**config.mk**
```make
export PLATFORM = ihp-sg13g2
export DESIGN_NAME = add_sub_seq_flat
export DESIGN_NICKNAME = d
export VERILOG_FILES = /design/src/rtl/add_sub_if.sv /design/src/rtl/add_sub_seq.sv /design/src/flat_wrapper.sv
export SDC_FILE = /design/constraint.sdc
export NUM_CORES = 1
export LEC_CHECK = 0
export BUFFER_PORTS_ARGS = -buffer_cell sg13g2_buf_2
export CAP_MARGIN = 20
export CORE_UTILIZATION = 40
export DETAILED_ROUTE_END_ITERATION = 6
export SETUP_SLACK_MARGIN = 0.02
export SLEW_MARGIN = 25
export SYNTH_ARGS = -nofsm -noshare
export SYNTH_HDL_FRONTEND = slang
export SYNTH_SLANG_ARGS = --single-unit
```
**constraint.sdc**
```tcl
create_clock -name clk -period 3.1 [get_ports clk]
set_input_delay 0.155 -clock clk [delete_from_list [all_inputs] [get_ports clk]]
set_output_delay 0.155 -clock clk [all_outputs]
set_load 0.01 [all_outputs]
```
**src/rtl/add_sub_if.sv**
```systemverilog
// add_sub_if: operand/result handshake bundle for add_sub_seq
// master drives operands and out_ready; slave returns the result and flags
interface add_sub_if #(parameter int WIDTH = 4);
   logic             in_valid, in_ready, s;
   logic [WIDTH-1:0] a, b, sum;
   logic             out_valid, out_ready, carry, overflow, zero;
   modport master (output in_valid, a, b, s, out_ready,
                   input  in_ready, out_valid, sum, carry, overflow, zero);
   modport slave  (input  in_valid, a, b, s, out_ready,
                   output in_ready, out_valid, sum, carry, overflow, zero);
endinterface

```
**src/rtl/add_sub_seq.sv**
```systemverilog
// add_sub_seq: multi-cycle chunked two's-complement adder/subtractor with C/V/Z flags
// define ADDSUB_SAT_EN to clamp overflowed results to signed saturation
module add_sub_seq #(
   parameter int WIDTH = 4,
   parameter int CHUNK = 1
) (
   input logic clk,
   input logic rst,
   add_sub_if.slave io
);
   localparam int NCH = WIDTH / CHUNK;
   localparam int CW  = NCH > 1 ? $clog2(NCH) : 1;
   localparam logic [1:0] IDLE = 2'd0, CALC = 2'd1, DONE = 2'd2;
   logic [1:0]       state;
   logic [WIDTH-1:0] ra, rb, acc, nxt_acc, res, sum_r;
   logic [CW-1:0]    cnt;
   logic [CHUNK:0]   part;
   logic             cy, cout, cin_msb, ovf, last, carry_r, ovf_r, zero_r;
   assign part    = {1'b0, ra[cnt*CHUNK +: CHUNK]} + {1'b0, rb[cnt*CHUNK +: CHUNK]} + (CHUNK+1)'(cy);
   assign cout    = part[CHUNK];
   assign last    = cnt == CW'(NCH - 1);
   always_comb begin
      nxt_acc = acc;
      nxt_acc[cnt*CHUNK +: CHUNK] = part[CHUNK-1:0];
   end
   // carry into the MSB recovered from its sum bit: s = a ^ b' ^ cin
   assign cin_msb = ra[WIDTH-1] ^ rb[WIDTH-1] ^ nxt_acc[WIDTH-1];
   assign ovf     = cin_msb ^ cout;
`ifdef ADDSUB_SAT_EN
   logic [WIDTH-1:0] sat;
   assign sat = {ra[WIDTH-1], {(WIDTH-1){~ra[WIDTH-1]}}};
   assign res = ovf ? sat : nxt_acc;
`else
   assign res = nxt_acc;
`endif
   always_ff @(posedge clk) begin
      if (rst) begin
         state   <= IDLE;
         ra      <= '0;
         rb      <= '0;
         acc     <= '0;
         cy      <= 1'b0;
         cnt     <= '0;
         sum_r   <= '0;
         carry_r <= 1'b0;
         ovf_r   <= 1'b0;
         zero_r  <= 1'b0;
      end else begin
         case (state)
            IDLE: if (io.in_valid) begin
               ra    <= io.a;
               rb    <= io.b ^ {WIDTH{io.s}};
               cy    <= io.s;
               cnt   <= '0;
               acc   <= '0;
               state <= CALC;
            end
            CALC: begin
               acc <= nxt_acc;
               cy  <= cout;
               cnt <= cnt + 1'b1;
               if (last) begin
                  sum_r   <= res;
                  carry_r <= cout;
                  ovf_r   <= ovf;
                  zero_r  <= res == '0;
                  state   <= DONE;
               end
            end
            DONE: if (io.out_ready) state <= IDLE;
            default: state <= IDLE;
         endcase
      end
   end
   assign io.in_ready  = state == IDLE && !rst;
   assign io.out_valid = state == DONE;
   assign io.sum       = sum_r;
   assign io.carry     = carry_r;
   assign io.overflow  = ovf_r;
   assign io.zero      = zero_r;
endmodule
```
**src/flat_wrapper.sv**
```systemverilog
// flat-port wrapper written by rule: the top's interface ports become plain ports
module add_sub_seq_flat 
#(
   parameter int WIDTH = 4,
   parameter int CHUNK = 1
)
  (clk, rst, io_in_valid, io_a, io_b, io_s, io_out_ready, io_in_ready, io_out_valid, io_sum, io_carry, io_overflow, io_zero);
  add_sub_if #(.WIDTH(WIDTH)) io_i ();
  input logic clk;
  input logic rst;
  input wire logic [$bits(io_i.in_valid)-1:0] io_in_valid;
  input wire logic [$bits(io_i.a)-1:0] io_a;
  input wire logic [$bits(io_i.b)-1:0] io_b;
  input wire logic [$bits(io_i.s)-1:0] io_s;
  input wire logic [$bits(io_i.out_ready)-1:0] io_out_ready;
  output wire logic [$bits(io_i.in_ready)-1:0] io_in_ready;
  output wire logic [$bits(io_i.out_valid)-1:0] io_out_valid;
  output wire logic [$bits(io_i.sum)-1:0] io_sum;
  output wire logic [$bits(io_i.carry)-1:0] io_carry;
  output wire logic [$bits(io_i.overflow)-1:0] io_overflow;
  output wire logic [$bits(io_i.zero)-1:0] io_zero;
  assign io_i.in_valid = io_in_valid;
  assign io_i.a = io_a;
  assign io_i.b = io_b;
  assign io_i.s = io_s;
  assign io_i.out_ready = io_out_ready;
  assign io_in_ready = io_i.in_ready;
  assign io_out_valid = io_i.out_valid;
  assign io_sum = io_i.sum;
  assign io_carry = io_i.carry;
  assign io_overflow = io_i.overflow;
  assign io_zero = io_i.zero;
  add_sub_seq #(.WIDTH(WIDTH), .CHUNK(CHUNK)) u_core (.clk(clk), .rst(rst), .io(io_i));
endmodule
```
==> results of run 1 <==
-- power by group --
part	switching [uW]	internal, uW	total (uW)
Combinational	37.7	33.2	70.9
Sequential	7.91	432	439
Clock	67.1	59.6	127
Total	113	524	637
-- registers in the layout (all words and copies together) (netlist names) --
| register | count |
|---|---|
| u_core.acc | 4 |
| u_core.io.sum | 4 |
| u_core.ra | 4 |
| u_core.rb | 4 |
| u_core.cnt | 2 |
| u_core.state | 2 |
| u_core.cy | 1 |
| u_core.io.carry | 1 |
| u_core.io.overflow | 1 |
| u_core.io.zero | 1 |
-- layout by cell type, fill, tap and decap left out, types with 5 or more instances in the layout --
cell and count:
sg13g2_a21oi_1 15, sg13g2_buf_1 10, sg13g2_buf_2 21, sg13g2_buf_4 5, sg13g2_dfrbpq_1 24, sg13g2_inv_1 5, sg13g2_nand2_1 13, sg13g2_nand2b_1 8
sg13g2_nor2_1 23, sg13g2_nor2b_1 5, sg13g2_o21ai_1 8, sg13g2_tiehi 24, sg13g2_xnor2_1 8
-- worst reg2reg max path, stage by stage (launching register included) --
cell and delay, ps:
sg13g2_dfrbpq_1 240, sg13g2_buf_1 180, sg13g2_nand2_1 120, sg13g2_or2_1 200, sg13g2_buf_1 150, sg13g2_nor2_1 100
sg13g2_nor2b_1 120, sg13g2_mux2_1 100, sg13g2_nand2b_1 60
-- layer usage --
metal   up-vias  wire (um)
Metal5        -          0
Metal4        0         83
Metal3       23       1720
Metal2      501       2480
Metal1      614          -
-- stage by stage --
step                cells  hold WS (ps)
floorplan             178           261
global placement      198           293
detailed placement    198           299
CTS                   203           108
global route          203           109
finish                203           112
-- cell type report --
cell class,count,area (um2),area share [%]
clock buffers,5,72.6,2.49
inverters,5,27.2,0.935
multi-input cells,114,1200,41.2
flip-flops and latches,24,1180,40.4
tie cells,24,174,5.98
repair buffers,31,263,9.03
-- worst paths after layout --
check	from	end
max	u_core.cnt[0]	u_core.io.overflow
min	rst	u_core.io.sum[3]
max reg2reg	u_core.cnt[0]	u_core.io.overflow
min reg2reg	u_core.io.sum[0]	u_core.io.sum[0]
-- cells by family (layout without fill, tap and decap cells) --
kind of cell | after synthesis | count (layout) | share of synthesized area, %
buffers and inverters | 16 | 41 | 6.61
AND/OR/NAND/NOR | 66 | 66 | 22.2
multiplexers | 6 | 6 | 6.61
other | 1 | 24 | 0.285
AO/OA/AOI/OAI | 30 | 30 | 11.4
flip-flops | 24 | 24 | 46.1
XOR/XNOR | 12 | 12 | 6.83
==> summary.md, run 1 <==
TritonCTS built the clock tree. In this run, post-CTS hold repair placed 0 buffers. For this run, global-route usage on Metal2 was measured as 13.1%. The aggregate negative setup slack came out at 0 ps.

The floorplan step set the die width to 115 um. For the pin with the worst max-slew slack, the measured transition is 229 ps. The max-slew violation count is 0, and the final critical delay including setup and external delays is 1390 ps. Post-CTS timing repair inserted 0 buffers for setup.

For this floorplan the total number of well-tap instances is 0. The run gives 0 as the remaining global-route overflow. Number of sinks handled by clock tree synthesis: 24. STA classifies the critical path endpoint as a flop.

In this design, the stage delay of the slowest critical-path cell is 240 ps. Setup repair after global routing left no endpoint under its margin. The number of port buffers was 21; the via count of the first global-routing pass was 1173. The total power consumption of the routed design is 637 uW, and the count of cells along the worst hold path is 2.

The worst-path maximum fanout is 8, and the number of fillers in the final layout is 367. The areal power density over the cells works out to 219 nW/um2. The residual antenna-violating net count after detailed routing is 0, and the number of max-capacitance violations reported is 0. Yosys attributes the largest share of cell area to sg13g2_dfrbpq_1, sg13g2_nor2_1, sg13g2_a21oi_1. Total routed wirelength: 4290 um.

The final worst clock skew came out at 9.02 ps. The logs give 2910 um2 for the post-route cell area and 13200 um2 for the full die area. The core footprint is 5990 um2.

The number of warnings printed during yosys synthesis is 1, and the antenna diode count is 0. Most frequent cell after synthesis: sg13g2_dfrbpq_1. The buffer cell driving the clock tree root was sg13g2_buf_4. The run gives 720 MHz as the maximum frequency from static timing analysis.

The critical path runs through a total of 8 cells. The detailed-route wire length per cell is 21.1 um, and the detailed-route via count is 1138. The tools report the Metal4 global-route usage as 0%. The via-per-instance ratio was 5.61; the deepest clock path buffer count was 2. For the DRC violation total after the first TritonRoute iteration, the log shows 63. The initial utilization of the core area, before any placement, comes to 42.6%. Together, buffers and inverters on the worst path number 2. The tools report the total setup violations reported at the end of the flow as 0. In this run, CTS created clock tree buffers numbering 5.

The tools report the critical path startpoint category as a flop. The synthesized netlist cell count is 155. Global routing used 4.91% of the available tracks. For the count of final hold-check violations, the log shows 0. The synthesized design contains 24 register bits. Dividing the synthesized area by the synthesized cell count gives 16.5 um2. The cell family contributing the most delay on the critical path is simple AND/OR/NAND/NOR gates.

The post-DP HPWL was 3420 um. The slowest stage of the critical path is the sg13g2_dfrbpq_1 cell. The signed area change from the synthesized netlist to the final layout is 14.2%. The count of boundary I/O pins was 22; the number of antenna violations at the first check in global routing was 0.

For the area after detailed placement, the log shows 2840 um2. The critical path is of the reg -> reg type. The summed instance area of the synthesized netlist is 2550 um2, and the worst slack at placement is 1730 ps.

The worst path uses 44.8% of the clock period. In this run the static leakage power is 0.200 uW. The logs give 190 ps for the insertion delay to the later sink of the worst-skew pair and 3170 ps for the critical path data required time. The H-tree was split into 2 levels.

The count of standard-cell rows was 20. In the post-route analysis, the smallest setup slack over all paths is 1710 ps. Measured along the y axis, the die boundary spans 115 um. The Metal3 global-route usage was 7.23%; the final weighted congestion in routability-driven placement was 0.481. The flow ran to the end, and the final reports show no timing, DRC or antenna violations. Across the VDD grid, the largest voltage drop is 3.49 mV.

The max-fanout violation count is 0, and the fraction of final layout cells sized beyond drive strength 1 is 13.3%. The depth of the worst register-to-register path is 8. The run gives 9 as the pin count of the biggest net entering global routing. Walking the worst path, the cells encountered are buf_1, nand2_1, or2_1, buf_1, nor2_1, nor2b_1, mux2_1, nand2b_1.

The synthesized design spends more area on one cell type than any other, namely sg13g2_dfrbpq_1. The number of resized instances in the post-cts repair step came out at 0. The tools report the count of unresolved DRC violations after routing as 0. Among all flip-flop cells after synthesis, the most frequent one is sg13g2_dfrbpq_1. The headroom to the max-slew limit was 90.9%; the first-pass GRT wire length was 7130 um. The sequential-to-total area share from yosys stat is 46.1%. Counting stages on the worst path, the most repeated cell is sg13g2_buf_1. The top-area cell type share of the netlist area works out to 46.1%. Number of nets at the end of the flow: 218.

The worst register-to-register path has a setup slack of 1710 ps. For this run, the detailed router's first-pass iteration total came to 4. The count of unique library cells instantiated by Yosys was 29. Counting instances in the post-synthesis netlist gives the leading cell types as sg13g2_dfrbpq_1, sg13g2_nor2_1, sg13g2_a21oi_1.

Utilization after layout: 48.6%. Most utilized layer in the global route result: Metal2. The tools report the arrival time reported for the critical path endpoint as 1460 ps. The worst hold path belongs to the class in -> reg.

Clock-pin slew was measured on the worst setup and hold paths at 40 ps.
Note: power is estimated with default switching activity, not from simulation.
==> inputs of run 2 (changes only) <==
- ABC_AREA: not set -> 1
- clock period: 3.1 -> 1.4 ns (I/O delays scaled with it)
==> summary.md, run 2 <==
The flow ran to the end, and the final reports show no timing, DRC or antenna violations. The tools report the count of unresolved DRC violations after routing as 0 (unchanged). The worst setup path is of the reg -> reg kind. The type of the most critical hold path is in -> reg. Fraction of synthesized cell area in xor and xnor cells: 3.46% (-3.4 points).

The count of final hold-check violations is 0 (unchanged), and the via-per-instance ratio is 5.12 (-8.8%). The logs give 1960 um (+14%) for the detailed-routed wire length on Metal3 and 2520 um2 (-1.2%) for the summed instance area of the synthesized netlist. Maximum level of the CTS H-tree: 2 (unchanged).

By count the netlist is led by sg13g2_nand2_1, sg13g2_dfrbpq_1, sg13g2_a21oi_1, sg13g2_inv_1, sg13g2_o21ai_1. The fraction of synthesized area in multiplexers was 0% (-6.6 points). The run gives 13100 um2 (-0.84%) as the full die area.

The overall die height was 114 um (-0.42%); the count of boundary I/O pins was 22 (unchanged). The headroom to the max-slew limit is 87.4% (-3.5 points), and the worst stage delay on the critical path is 220 ps (-20 ps). The run gives 225 (+14%) as the placed cell count.

The first-pass GRT wire length was 6960 um (-2.3%). The library cells used most frequently in the layout, excluding fill and tap cells, are sg13g2_nand2_1, sg13g2_tiehi, sg13g2_inv_1, sg13g2_a21oi_1. The total setup violations reported at the end of the flow is 0 (unchanged), and the areal power density over the cells is 482 nW/um2 (+120%).

The logs give 24 (unchanged) for the number of sinks handled by clock tree synthesis and 0 ps (unchanged) for the aggregate negative setup slack. The total power consumption of the routed design was 1440 uW (+130%). For the insertion delay to the later sink of the worst-skew pair, the log shows 190 ps (about the same). The logs give 4.79 ps (-4.22 ps) for the final worst clock skew and 0 (unchanged) for the antenna diode count.

From synthesis to final layout, the design area changed by 18.6%. For the residual antenna-violating net count after detailed routing, the log shows 0 (unchanged). Number of warnings printed during yosys synthesis: 1 (unchanged). Pin count of the biggest net entering global routing: 9 (unchanged). For the number of max-capacitance violations reported, the log shows 0 (unchanged). The worst vdd rail ir drop is 6.24 mV (+79%). The critical path goes through buf_1, nor2_2, nand2_1, o21ai_1, nor2_2, inv_1, a21oi_2, xnor2_1, nand2b_1, nor2b_2, nor2b_2.

The average footprint of a synthesized cell works out to 14.3 um2 (-13%). For this run, the leading register cell type out of synthesis is sg13g2_dfrbpq_1. The tree is rooted in a sg13g2_buf_4. Setup repair after global routing left no endpoint under its margin. The most frequent cell after synthesis was sg13g2_nand2_1. The floorplan die width was 114 um (-0.42%); the measured slew at the worst slew-check pin was 317 ps (+88.2 ps).

The max-slew violation count came out at 0 (unchanged). The synthesized netlist cell count is 176 (+14%), and the deepest clock path buffer count is 2 (unchanged). Routed length on Metal4: 73 um (-12%). The detailed-route wire length per cell came out at 18.1 um (-14%). The number of detailed-routing iterations run before antenna repair is 4 (unchanged), and the worst slack at placement is 90.3 ps (-1640 ps).

The worst-path maximum fanout works out to 6 (-2). After synthesis, the largest family of logic cells by area is simple AND/OR/NAND/NOR gates. The quantity of hold-fixing buffers added after cts is 0 (unchanged), and the via count of the first global-routing pass is 1222 (+4.2%). The final critical delay including setup and external delays was 1290 ps (-95.3 ps); the area fraction in and, or, nand and nor cells after synthesis was 25.2% (+3.0 points). The final weighted congestion in routability-driven placement was 0.478 (-0.58%); the clock-pin slew reported for the worst setup and hold paths after clock tree synthesis was 50 ps (about the same). Total routed wirelength: 4240 um (-1.0%). The biggest area contributor in the post-synthesis netlist is sg13g2_dfrbpq_1. TritonCTS built the clock tree.

The register bit total from synthesis was 24 (unchanged). The initial core utilization was 42.3% (-0.26 points). The number of buffers created by CTS is 5 (unchanged), and the Metal2 layer wirelength in the final routing is 2210 um (-11%).

The max-fanout violation count came out at 0 (unchanged). The tools report the tap cell count as 0 (unchanged). The remaining global-route overflow was 0 (unchanged); the sequential-to-total area share from yosys stat was 46.7% (+0.56 points). STA classifies the critical path endpoint as a flop. For the DRC violation total after the first TritonRoute iteration, the log shows 68 (+7.9%). The count of unique library cells instantiated by Yosys was 21 (-28%). In the post-synthesis netlist, the biggest area contributors are sg13g2_dfrbpq_1, sg13g2_a21oi_1, sg13g2_nand2_1. Number of port buffers: 21 (unchanged). The run gives 5950 um2 (-0.61%) as the core footprint. The filler-free cell count of the finished design was 234 (+15%).

The final worst setup slack came out at 107 ps (-1600 ps). The leakage power was 0.195 uW (-2.6%). The fraction of final layout cells sized beyond drive strength 1 came out at 22.2% (+8.9 points). The number of nets at the end of the flow was 249 (+14%).

The top-area cell type share of the netlist area is 46.7% (+0.56 points), and the detailed-route via count is 1197 (+5.2%). Critical-path cell with the highest stage delay: sg13g2_dfrbpq_2. For the count of standard-cell rows, the log shows 20 (unchanged). The tools report the critical path startpoint category as a flop. The critical path data required time is 1480 ps (-1690 ps).

The total routing usage reported by global routing was 4.94% (+0.030 points). The library cell used most frequently in the layout, excluding fill and tap cells, is sg13g2_nand2_1. The maximum frequency from static timing analysis is 773 MHz (+7.4%), and the post-DP HPWL is 3440 um (+0.59%). The final worst-path cycle share is 92.4% (+48 points). The number of antenna violations at the first check in global routing was 0 (unchanged); the share of the synthesized area in compound gates (AO/OA/AOI/OAI) was 15.6% (+4.2 points).

The worst hold slack across all endpoints is 16.4 ps (-95.6 ps). The tools report the arrival time reported for the critical path endpoint as 1370 ps (-90 ps).
## run 2: metrics by stage
step	utilization, %	area, um2
2_1_floorplan	-	2690
3_3_place_gp	48.4	2880
3_5_place_dp	48.4	2880
4_1_cts	49.7	2960
5_1_grt	50.2	2990
6_report	50.2	2990
## run 2: what timing repair did
action                     CTS  global route
setup buffers                0             4
gates resized for setup      0             2
setup endpoints to repair    0             3
## run 2: layout make-up
class | instances | area, um2
Clock buffer | 5 | 72.6
Fill cell | 367 | 2960
Inverter | 25 | 147
Multi-Input combinational cell | 120 | 1110
Sequential cell | 24 | 1180
Tie cell | 24 | 174
Timing Repair Buffer | 36 | 301
## run 2: worst paths after layout
| path | startpoint | to | slack [ps] | cells past startpoint |
|---|---|---|---|---|
| worst max-delay path | u_core.cnt[0] | u_core.io.overflow | 110 | 11 |
| worst min-delay path | rst | u_core.state[0] | 20 | 2 |
| worst max register to register | u_core.cnt[0] | u_core.io.overflow | 110 | 11 |
| worst min register to register | u_core.rb[0] | u_core.rb[0] | 300 | 2 |
## run 2: where the power goes
part	switching, uW	internal, uW
Combinational	112	72.7
Clock	142	132
Sequential	16.9	965
## run 2: logic make-up after synthesis
logic type | after synthesis
AOI/OAI and AO/OA | 42
and+or+nand+nor | 72
other | 1
buffers and inverters | 31
DFF | 24
xor gates and xnor gates | 6
## run 2: worst max-delay path, delay by kind of cell (launching register included)
family	cells	cell delay, ps
compound gates	2	160
buf+inv	2	180
flops	1	220
xor+xnor	1	130
simple gates	6	480
## run 2: routing by layer
layer | vias up | global-route usage [%] | part of all wire (%)
Metal5 | - | 0 | 0
Metal4 | 0 | 0 | 1.7
Metal3 | 19 | 8.47 | 46
Metal2 | 502 | 11.6 | 52
Metal1 | 676 | - | -
==> inputs of run 3 (changes only) <==
==> constraint.sdc (replaced) <==
create_clock -name clk -period 1.4 [get_ports clk]
set_input_delay 0.07 -clock clk [delete_from_list [all_inputs] [get_ports clk]]
set_output_delay 0.07 -clock clk [all_outputs]
set_load 0.1 [all_outputs]
==> summary.md, run 3 (synthesized netlist as in run 2, its figures left out) <==
The flow ran to the end, and the final reports show no timing, DRC or antenna violations. The full die area came out at 13100 um2 (unchanged). The depth of the worst register-to-register path was 10 (-1). The final critical delay including setup and external delays came out at 1250 ps (-48.2 ps).

Leakage power: 0.188 uW (-3.4%). Tap cell count: 0 (unchanged). The headroom to the max-slew limit was 89.3% (+1.9 points); the insertion delay to the later sink of the worst-skew pair was 190 ps (about the same). Most utilized layer in the global route result: Metal2. For the max-fanout violation count, the log shows 0 (unchanged).

The max-slew violation count came out at 0 (unchanged). The Metal4 global-route usage was 0% (unchanged); the maximum frequency from static timing analysis was 803 MHz (+3.9%). The tools report the slack of the worst reg-to-reg path as 150 ps (+50 ps).

The via count of the first global-routing pass was 1302 (+6.5%); the count of final hold-check violations was 0 (unchanged). TritonCTS built the clock tree. The count of cells along the worst hold path works out to 2 (unchanged).

The antenna diode count was 0 (unchanged). The launch point of the worst hold path was rst. The tools report the final weighted congestion in routability-driven placement as 0.481 (+0.69%). The total setup violations reported at the end of the flow was 0 (unchanged); the floorplan die width was 114 um (unchanged). For the number of nets at the end of the flow, the log shows 251 (+0.80%). The type of the most critical hold path is in -> reg.

The total power consumption of the routed design was 1460 uW (+1.5%); the Metal3 global-route usage was 8.87% (+0.40 points). Initial core utilization: 42.3% (unchanged). The overall die height came out at 114 um (unchanged). The tools report the source of the worst register-to-register timing path as u_core.cnt[0]. For the count of unresolved DRC violations after routing, the log shows 0 (unchanged). The final worst-path cycle share is 88.9% (-3.4 points), and the worst slack at placement is 73.5 ps (-16.8 ps).

The clock-pin slew reported for the worst setup and hold paths after clock tree synthesis is 40 ps (about the same). Measured slew at the worst slew-check pin: 269 ps (-47.9 ps). Count of standard-cell rows: 20 (unchanged). The logs give 0 (unchanged) for the number of antenna violations at the first check in global routing and 5950 um2 (unchanged) for the core footprint. The remaining global-route overflow came out at 0 (unchanged). The run gives 22 (unchanged) as the count of boundary I/O pins. Critical path data required time: 1480 ps (about the same). The run gives 1221 (+2.0%) as the detailed-route via count.

The fraction of final layout cells sized beyond drive strength 1 works out to 22.5% (+0.24 points). Setup repair after global routing left no endpoint under its margin. The run gives 4410 um (+4.1%) as the total routed wirelength.

The worst setup path is captured at a flop. The total routing usage reported by global routing is 5.18% (+0.24 points). The worst-path maximum fanout is 6 (unchanged). The number of max-capacitance violations reported is 0 (unchanged), and the detailed-route wire length per cell is 18.7 um (+3.2%). The number of buffers created by CTS was 5 (unchanged); the number of port buffers was 21 (unchanged).

The top cell types in the final layout, fill and taps aside, are sg13g2_nand2_1, sg13g2_tiehi, sg13g2_inv_1, sg13g2_a21oi_1. The worst setup path is launched from a flop. First-pass GRT wire length: 7390 um (+6.2%). The DRC violation total after the first TritonRoute iteration was 39 (-43%). The critical path in this run is classified as reg -> reg. The run gives 0 (unchanged) as the quantity of hold-fixing buffers added after cts. The run gives 24 (unchanged) as the number of sinks handled by clock tree synthesis. The deepest clock path buffer count came out at 2 (unchanged). From synthesis to final layout, the design area changed by 19.8%. The aggregate negative setup slack was 0 ps (unchanged); the final worst clock skew was 3.55 ps (-1.24 ps). The root buffer cell chosen for the clock tree is sg13g2_buf_4. For the worst vdd rail ir drop, the log shows 4.29 mV (-31%).

The residual antenna-violating net count after detailed routing was 0 (unchanged). The end of the worst register-to-register path is u_core.io.overflow. The library cell used most frequently in the layout, excluding fill and tap cells, is sg13g2_nand2_1. The post-DP HPWL was 3540 um (+3.1%); the arrival time reported for the critical path endpoint was 1320 ps (-50 ps).

The maximum level of the CTS H-tree is 2 (unchanged). For the Metal2 track demand over resource in global routing, the log shows 12.2% (+0.59 points). The number of detailed-routing iterations run before antenna repair came out at 3 (-1).

The run gives 9 (unchanged) as the pin count of the biggest net entering global routing. The worst hold path terminates at u_core.state[1]. Via-per-instance ratio: 5.17 (+1.1%). The areal power density over the cells works out to 484 nW/um2 (+0.42%).

The tools report the final worst setup slack as 155 ps (+48.2 ps).
run 3: critical path, cell delays in order (launching register included):
cell and delay, ps:
sg13g2_dfrbpq_2 250, sg13g2_buf_1 90, sg13g2_nand2_1 90, sg13g2_o21ai_1 120, sg13g2_nor2_2 60, sg13g2_inv_1 70, sg13g2_a21oi_2 100, sg13g2_xnor2_1 120
sg13g2_nand2b_1 100, sg13g2_nor2b_2 90, sg13g2_nor2b_2 40
run 3: power breakdown:
part	internal (uW)	switching (uW)
clock network	132	143
logic	81.0	123
registers	965	18.5
total	1180	284
run 3: per-stage QoR:
| stage | area, um2 | utilization (%) | hold slack [ps] | std cells |
|---|---|---|---|---|
| final | 3020 | 50.7 | 13.2 | 236 |
| after global placement | 2880 | 48.4 | 207 | 225 |
| after global routing | 3020 | 50.7 | 9.37 | 236 |
| after floorplan | 2690 | - | 208 | 199 |
| after CTS | 2960 | 49.7 | 9.95 | 230 |
| after detailed placement | 2880 | 48.4 | 217 | 225 |
run 3: how the worst max path moves through the flow:
stage | start | endpoint | cells past startpoint
global route | u_core.cnt[0] | u_core.io.zero | 12
global placement | u_core.cnt[0] | u_core.io.overflow | 11
finish | u_core.cnt[0] | u_core.io.overflow | 10
floorplan | u_core.state[1] | u_core.state[1] | 3
detailed placement | u_core.cnt[0] | u_core.io.overflow | 11
CTS | u_core.cnt[0] | u_core.io.overflow | 11
run 3: cell type report:
cell class / count / area, um2
fillers: 391 / 2930
flip-flops and latches: 24 / 1180
multi-input cells: 120 / 1110
repair buffers: 38 / 332
tie cells: 24 / 174
inverters: 25 / 147
clock buffers: 5 / 72.6
run 3: what timing repair did:
action	CTS	global route
setup buffers	0	6
setup endpoints to repair	0	6
resized for setup	0	4
hold endpoints to repair	0	0
run 3: routing by layer:
| metal | vias to the layer above | routed length (um) |
|---|---|---|
| Metal5 | - | 0 |
| Metal1 | 678 | - |
| Metal4 | 0 | 39 |
| Metal3 | 9 | 2050 |
| Metal2 | 534 | 2330 |
